$ cat src/rtl/fft4_pkg.sv
// Shared types and constants for the streaming 4-point DFT engine.
package fft4_pkg;

  typedef enum logic [1:0] {
    LOAD = 2'd0,
    CALC = 2'd1,
    EMIT = 2'd2
  } state_e;

  localparam int NPTS = 4;

  // Four-term sums of DATA_W samples need two extra bits to stay exact.
  function automatic int out_w(input int data_w);
    return data_w + 2;
  endfunction

endpackage

$ cat src/rtl/fft4_butterfly.sv
// Combinational radix-4 core: four complex samples in, four full-growth bins out.
module fft4_butterfly
  import fft4_pkg::*;
#(
  parameter int DATA_W = 4,
  parameter int OUT_W  = out_w(DATA_W)
) (
  input  logic signed [DATA_W-1:0] x_re_i [NPTS],
  input  logic signed [DATA_W-1:0] x_im_i [NPTS],
  input  logic                     inv_i,
  output logic signed [OUT_W-1:0]  y_re_o [NPTS],
  output logic signed [OUT_W-1:0]  y_im_o [NPTS]
);

  logic signed [OUT_W-1:0] a_re [NPTS];
  logic signed [OUT_W-1:0] a_im [NPTS];
  logic signed [OUT_W-1:0] p_re, p_im, q_re, q_im;
  logic signed [OUT_W-1:0] f1_re, f1_im, f3_re, f3_im;

  always_comb begin
    for (int i = 0; i < NPTS; i++) begin
      a_re[i] = {{(OUT_W-DATA_W){x_re_i[i][DATA_W-1]}}, x_re_i[i]};
      a_im[i] = {{(OUT_W-DATA_W){x_im_i[i][DATA_W-1]}}, x_im_i[i]};
    end
  end

  assign p_re = a_re[0] - a_re[2];
  assign p_im = a_im[0] - a_im[2];
  assign q_re = a_re[1] - a_re[3];
  assign q_im = a_im[1] - a_im[3];

  // Forward twiddle for bin 1 is -j; the inverse transform simply swaps bins 1 and 3.
  assign f1_re = p_re + q_im;
  assign f1_im = p_im - q_re;
  assign f3_re = p_re - q_im;
  assign f3_im = p_im + q_re;

  always_comb begin
    y_re_o[0] = a_re[0] + a_re[1] + a_re[2] + a_re[3];
    y_im_o[0] = a_im[0] + a_im[1] + a_im[2] + a_im[3];
    y_re_o[2] = a_re[0] - a_re[1] + a_re[2] - a_re[3];
    y_im_o[2] = a_im[0] - a_im[1] + a_im[2] - a_im[3];
    y_re_o[1] = inv_i ? f3_re : f1_re;
    y_im_o[1] = inv_i ? f3_im : f1_im;
    y_re_o[3] = inv_i ? f1_re : f3_re;
    y_im_o[3] = inv_i ? f1_im : f3_im;
  end

endmodule

$ cat src/rtl/fft4_stream.sv
// Streaming 4-point DFT: collect four samples, transform in one cycle,
// then emit the bins serially under valid/ready backpressure.
module fft4_stream
  import fft4_pkg::*;
#(
  parameter int DATA_W = 4,
  parameter int OUT_W  = out_w(DATA_W)
) (
  input  logic                     clk,
  input  logic                     rst_n,
  input  logic                     in_valid,
  output logic                     in_ready,
  input  logic signed [DATA_W-1:0] in_re,
  input  logic signed [DATA_W-1:0] in_im,
  input  logic                     in_inverse,
  output logic                     out_valid,
  input  logic                     out_ready,
  output logic signed [OUT_W-1:0]  out_re,
  output logic signed [OUT_W-1:0]  out_im,
  output logic [1:0]               out_idx,
  output logic                     out_last
);

  state_e      state_q, state_d;
  logic [1:0]  cnt_q, cnt_d;
  logic [1:0]  k_q, k_d;
  logic        inv_q, inv_d;
  logic        load_en, calc_en;

  logic signed [DATA_W-1:0] x_re_q   [NPTS];
  logic signed [DATA_W-1:0] x_im_q   [NPTS];
  logic signed [OUT_W-1:0]  y_re     [NPTS];
  logic signed [OUT_W-1:0]  y_im     [NPTS];
  logic signed [OUT_W-1:0]  bin_re_q [NPTS];
  logic signed [OUT_W-1:0]  bin_im_q [NPTS];

  always_comb begin
    state_d = state_q;
    cnt_d   = cnt_q;
    k_d     = k_q;
    inv_d   = inv_q;
    load_en = 1'b0;
    calc_en = 1'b0;
    case (state_q)
      LOAD: begin
        if (in_valid) begin
          load_en = 1'b1;
          cnt_d   = cnt_q + 2'd1;
          if (cnt_q == 2'd0) inv_d = in_inverse;
          if (cnt_q == 2'd3) state_d = CALC;
        end
      end
      CALC: begin
        calc_en = 1'b1;
        k_d     = 2'd0;
        state_d = EMIT;
      end
      EMIT: begin
        if (out_ready) begin
          k_d = k_q + 2'd1;
          if (k_q == 2'd3) state_d = LOAD;
        end
      end
      default: state_d = LOAD;
    endcase
  end

  always_ff @(posedge clk or negedge rst_n) begin
    if (!rst_n) begin
      state_q <= LOAD;
      cnt_q   <= 2'd0;
      k_q     <= 2'd0;
      inv_q   <= 1'b0;
    end else begin
      state_q <= state_d;
      cnt_q   <= cnt_d;
      k_q     <= k_d;
      inv_q   <= inv_d;
    end
  end

  always_ff @(posedge clk or negedge rst_n) begin
    if (!rst_n) begin
      for (int i = 0; i < NPTS; i++) begin
        x_re_q[i] <= '0;
        x_im_q[i] <= '0;
      end
    end else if (load_en) begin
      x_re_q[cnt_q] <= in_re;
      x_im_q[cnt_q] <= in_im;
    end
  end

  fft4_butterfly #(
    .DATA_W (DATA_W),
    .OUT_W  (OUT_W)
  ) u_butterfly (
    .x_re_i (x_re_q),
    .x_im_i (x_im_q),
    .inv_i  (inv_q),
    .y_re_o (y_re),
    .y_im_o (y_im)
  );

  genvar gi;
  generate
    for (gi = 0; gi < NPTS; gi++) begin : g_bin
      always_ff @(posedge clk or negedge rst_n) begin
        if (!rst_n) begin
          bin_re_q[gi] <= '0;
          bin_im_q[gi] <= '0;
        end else if (calc_en) begin
          bin_re_q[gi] <= y_re[gi];
          bin_im_q[gi] <= y_im[gi];
        end
      end
    end
  endgenerate

  // Gating with rst_n keeps in_ready low for the whole time reset is held.
  assign in_ready  = rst_n && (state_q == LOAD);
  assign out_valid = (state_q == EMIT);
  assign out_re    = out_valid ? bin_re_q[k_q] : '0;
  assign out_im    = out_valid ? bin_im_q[k_q] : '0;
  assign out_idx   = out_valid ? k_q : 2'd0;
  assign out_last  = out_valid && (k_q == 2'd3);

endmodule
$ cat config.mk
export PLATFORM = asap7
export DESIGN_NAME = fft4_stream
export DESIGN_NICKNAME = d
export VERILOG_FILES = /design/src/rtl/fft4_pkg.sv /design/src/rtl/fft4_butterfly.sv /design/src/rtl/fft4_stream.sv
export SDC_FILE = /design/constraint.sdc
export NUM_CORES = 1
export LEC_CHECK = 0
export BUFFER_PORTS_ARGS = -buffer_cell BUFx2_ASAP7_75t_R
export CAP_MARGIN = 20
export CORE_MARGIN = 3
export CORE_UTILIZATION = 57
export CORNER = BC
export DETAILED_ROUTE_END_ITERATION = 12
export PLACE_DENSITY_LB_ADDON = 0.25
export SETUP_SLACK_MARGIN = 5.0
export SLEW_MARGIN = 30
export SYNTH_ARGS = -nofsm -noshare
export SYNTH_HDL_FRONTEND = slang
export SYNTH_HIERARCHICAL = 1
export SYNTH_MINIMUM_KEEP_SIZE = 0
export SYNTH_SLANG_ARGS = --single-unit
export TNS_END_PERCENT = 50
$ cat constraint.sdc
# times in ps, capacitances in fF
create_clock -name clk -period 370 [get_ports clk]
set_input_delay 37 -clock clk [delete_from_list [all_inputs] [get_ports clk]]
set_output_delay 37 -clock clk [all_outputs]
set_load 0.5 [all_outputs]
## Yosys cells after proc, flatten, opt, wreduce, memory -nomap -nowiden

Index checks and enable logic that the tools add are counted.
W data, S select, Z words.

| operators by class | value |
|---|---|
| equality and inequality tests | 8 |
| order comparisons | 3 |
| mux-type cells | 27 |
| bitwise logic cells | 2 |
| add/sub/neg operators | 22 |
| reductions and logical operators | 10 |

Operators with widths:

| cell | number |
|---|---|
| $mux W6 | 10 |
| $bwmux W16 | 2 |
| $sub A4 B4 Y5 | 6 |
| $add A5 B4 Y6 | 4 |
| $bmux W6 S2 | 2 |
| $add A6 B4 Y6 | 2 |
| $add A6 B6 Y6 | 2 |
| $mux W2 | 6 |
| $sub A6 B4 Y6 | 2 |
| $sub A6 B6 Y6 | 2 |
| $add A4 B4 Y5 | 2 |
| $demux W4 S2 | 1 |
| $eq A2 B2 Y1 const B | 3 |
| $ge A3 B3 Y1 const B | 2 |
| $not A2 Y3 | 2 |
| $pmux W2 S3 | 1 |
| $add A2 B1 Y2 const B | 2 |
| $logic_not A2 Y1 | 2 |
| $mux W4 | 1 |
| $ne A2 B1 Y1 const B | 2 |
| $ne A2 B2 Y1 const B | 2 |
| $pmux W2 S2 | 1 |
| $reduce_and A2 Y1 | 2 |
| $reduce_and A4 Y1 | 1 |
| 6 further kinds | 10 |

| word-level totals | value |
|---|---|
| output and inout bits | 17 |
| flip-flop bits (word level) | 87 |
| logic and storage cells | 92 |

## Logic depth before layout (Yosys ltp)

| depth | value |
|---|---|
| word-level depth | 6 |
| depth in mapped cells | 14 |
| depth with buffers taken out | 14 |

## Cells and area by module

Netlist, hierarchy kept.

Modules (own cells, without submodules):

| module | cells an instance | area each (um^2) | sequential area each (um^2) | instances |
|---|---|---|---|---|
| fft4_stream | 419 | 61.163 | 32.980 | 1 |
| fft4_butterfly | 302 | 33.694 | 0.000 | 1 |

## Worst setup path after synthesis

Ideal clock, no wire load.

| timing path | value |
|---|---|
| kind | reg2reg |
| start point | register x_re_q[7] (netlist name) |
| end point | register bin_re_q[22] (netlist name) |
| stages on the path, launching flop included | 10 |
| clock period less this slack | 373.1 ps |
| data arrival time | 358.3 ps |
| path slack | -3.1 ps |
| path buffers | 0 |
| data required time | 355.2 ps |
| path through | DFFASRHQNx1 -> INVx1 -> INVx1 -> FAx1 -> FAx1 -> FAx1 -> XOR2x2 -> XNOR2x2 -> XNOR2x2 -> AO21x1 |

RTL lines:

| item | RTL line | source |
|---|---|---|
| from (decl) | fft4_stream.sv:30 | `logic signed [DATA_W-1:0] x_re_q [NPTS];` |
| from (signal, indexed assignment) | fft4_stream.sv:89 | `x_re_q[cnt_q] <= in_re;` |
| to (signal, indexed assignment) | fft4_stream.sv:113 | `bin_re_q[gi] <= y_re[gi];` |
| to (decl) | fft4_stream.sv:34 | `logic signed [OUT_W-1:0] bin_re_q [NPTS];` |

==> reports/metrics.cfg <==
[floorplan]
die-area_um2=357.2
die_h_um=18.90
die_w_um=18.90
core_area_um2=159.6
io_pins=30
rows=46
initial_core_util=0.5943

[setup_path]
rr_worst_depth=14
r2r_start=x_im_q[5]
startpoint_type=flip-flop
critPathMaxFanout=3
endpoint_kind=flip-flop
reg2reg_setup_slack_ps=13
cpPeakStageDelay_ps=46
crit_chain=INVx1 -> INVx1 -> FAx1 -> INVx1 -> FAx1 -> AND3x1 -> INVx1 -> FAx1 -> INVx2 -> FAx1 -> XNOR2x2 -> XNOR2x2 -> XNOR2x2 -> AO21x1
worstPathArrival_ps=393
endpoint=bin_im_q[22]
required_ps=406
timing.critical_path.from=x_im_q[5]
criticalPathCategory=reg2reg
critPathSlowestCell=DFFASRHQNx1
reg2reg_to=bin_im_q[22]

[routing]
dr.pass1.iters=4
antenna_left=0
wire_per_inst_um=1.812
vias_per_cell=6.443
drtIter0Drc=164
vias=6069
drt_wl_total_um=1707
drc_errors=0

[sta]
rsz0062_at_grt=true
finalMaxSlewViolations=0
slew_headroom=0.3455
finClkSkew_ps=3.274
worst_pin_slew_ps=209.4
fmax_mhz=2805
setup_viol=0
holdWs_ps=3.508
finalCritPeriodShare=0.9636
finalHoldViolCount=0
period_minus_slack_ps=356.5
setup_ws_ps=13.46

[hold_path]
hold_class=in2reg

[placement]
pre_cts_slack_ps=-17.84
port_buffers=29
gp_congestion=0.5898
dpl.hpwl_um=1366
dp_cells=909

[clock_tree]
insertion_delay_ps=48
clk_pin_slew_ps=18
clock-sinks=87
cts_root_buffer=BUFx4
clk_path_buf_depth=2
cts_tree=done
htreeDepth=3
numCtsBuffers=9

[yosys]
ys_seq_area_frac=0.3477
yosys_warnings=33
syn-instance-count=721
ys_top_cells_by_area=DFFASRHQNx1 (35%), FAx1 (11%), AO21x1 (9.8%)
ys.flop_type=DFFASRHQNx1
ys_types=38
syn_area_um2=94.86
avgSynthCellArea_um2=0.1316
synth_top_cell_area_share=0.3477
async_reset_ff_frac=1.000
synth_seq_cells=87
synth_top_cell_by_area=DFFASRHQNx1

[global_routing]
grt_usage=0.05824
grt-ovfl-total=0
grt_pass1_vias=5569
grt_first_pass_wirelength_um=2786
grt_max_degree=98

[layout]
fillers=812
area_delta_synth_final_pct=10.65
multi_input_area_um2=52.18
stdcell_count=942
antenna_cells=0
drive_gt1_frac=0.2600
register_area_um2=32.98
nNetsFinal=913

[run]
drv_cap=0

[run_status]
status=finished, final reports clean

## logic make-up (layout without fill, tap and decap cells)
kind of cell,after synthesis,after routing,synth area share
other,1,87,0.0004611
XOR/XNOR,41,41,0.06978
flip-flops,87,87,0.3477
buffers and inverters,176,219,0.1018
adder cells (fa/ha/maj),71,71,0.1389
AO/OA/AOI/OAI,159,159,0.1637
AND/OR/NAND/NOR,186,186,0.1777
## synthesized netlist by cell type (7+ instances only)
cell type	number
DFFASRHQNx1	87
OR3x1	7
FAx1	53
NAND2x1	44
INVx1	132
AO21x1	106
OA211x2	21
XNOR2x2	28
OA21x2	15
AND2x2	26
MAJx2	18
AND3x1	15
XOR2x2	10
NOR2x1	84
BUFx2	22
BUFx3	8
## worst max-delay path, delay by kind of cell, from the launching register on
kind | cells | cell delay, ps
simple gates | 1 | 23
compound gates | 1 | 13
buf+inv | 5 | 69
fa+ha+maj | 4 | 120
flops | 1 | 46
xor+xnor | 3 | 71
## layer usage
metal / vias to the layer above / global-route usage / share of wire / wire length, um
M7: - / 0 / 0 / 0
M6: 0 / 0 / 0 / 0
M5: 0 / 0.01289 / 0.015 / 25
M4: 20 / 0.01636 / 0.10 / 175
M3: 325 / 0.1124 / 0.50 / 845
M2: 3430 / 0.1412 / 0.39 / 661
M1: 2294 / - / - / -
## final cells by class
class	instances	area share
Multi-Input combinational cell	457	0.4972
Sequential cell	87	0.3142
Inverter	138	0.05918
Timing Repair Buffer	67	0.05167
Tie cell	87	0.03626
Tap cell	92	0.02556
Clock buffer	12	0.01431
Clock inverter	2	0.001667
## cells in the final DEF, fill, tap and decap left out, types with 18 or more instances in the layout
cell type | Yosys | routed
TIEHIx1 | 1 | 87
NOR2x1 | 84 | 84
INVx1 | 132 | 130
FAx1 | 53 | 53
BUFx3 | 8 | 37
DFFASRHQNx1 | 87 | 87
MAJx2 | 18 | 18
XNOR2x2 | 28 | 28
AND2x2 | 26 | 26
BUFx2 | 22 | 30
NAND2x1 | 44 | 44
AO21x1 | 106 | 106
OA211x2 | 21 | 21
## repair_timing
item | 4_1_cts | 5_1_grt
hold buffers | 1 | 0
cloned | 0 | 0
pin swaps | 2 | 15
setup buffers | 4 | 14
endpoints found under the hold margin | 1 | 0
endpoints found under the setup margin | 6 | 8
resized for setup | 0 | 2
## worst min-delay path by stage
| stage | cells past startpoint | end | slack (ps) | startpoint |
|---|---|---|---|---|
| after CTS | 2 | x_re_q[15] | 2 | in_re[3] |
| after global placement | 2 | inv_q | 52 | in_inverse |
| after global routing | 2 | x_im_q[10] | 0.6 | in_im[2] |
| after detailed placement | 2 | inv_q | 52 | in_inverse |
| final | 2 | x_re_q[12] | 4 | in_re[0] |
| after floorplan | 0 | bin_im_q[0] | 20 | rst_n |
## sequential cells by signal (all words and copies together), names as in the netlist
register / count
k_q: 2
bin_re_q: 24
cnt_q: 2
bin_im_q: 24
inv_q: 1
state_q: 2
x_im_q: 16
x_re_q: 16
## through the flow
stage                     setup TNS, ps  area (um^2)    util
after floorplan                       0        98.62       -
after global placement           -8.553        101.6  0.6366
after detailed placement         -23.47        101.6  0.6366
after CTS                             0        103.7  0.6497
after global routing            -0.9990        105.0  0.6576
final                                 0        105.0  0.6576
Power is not shown: default switching activity piles up to over one toggle a cycle in this logic, so the estimate is an artifact.
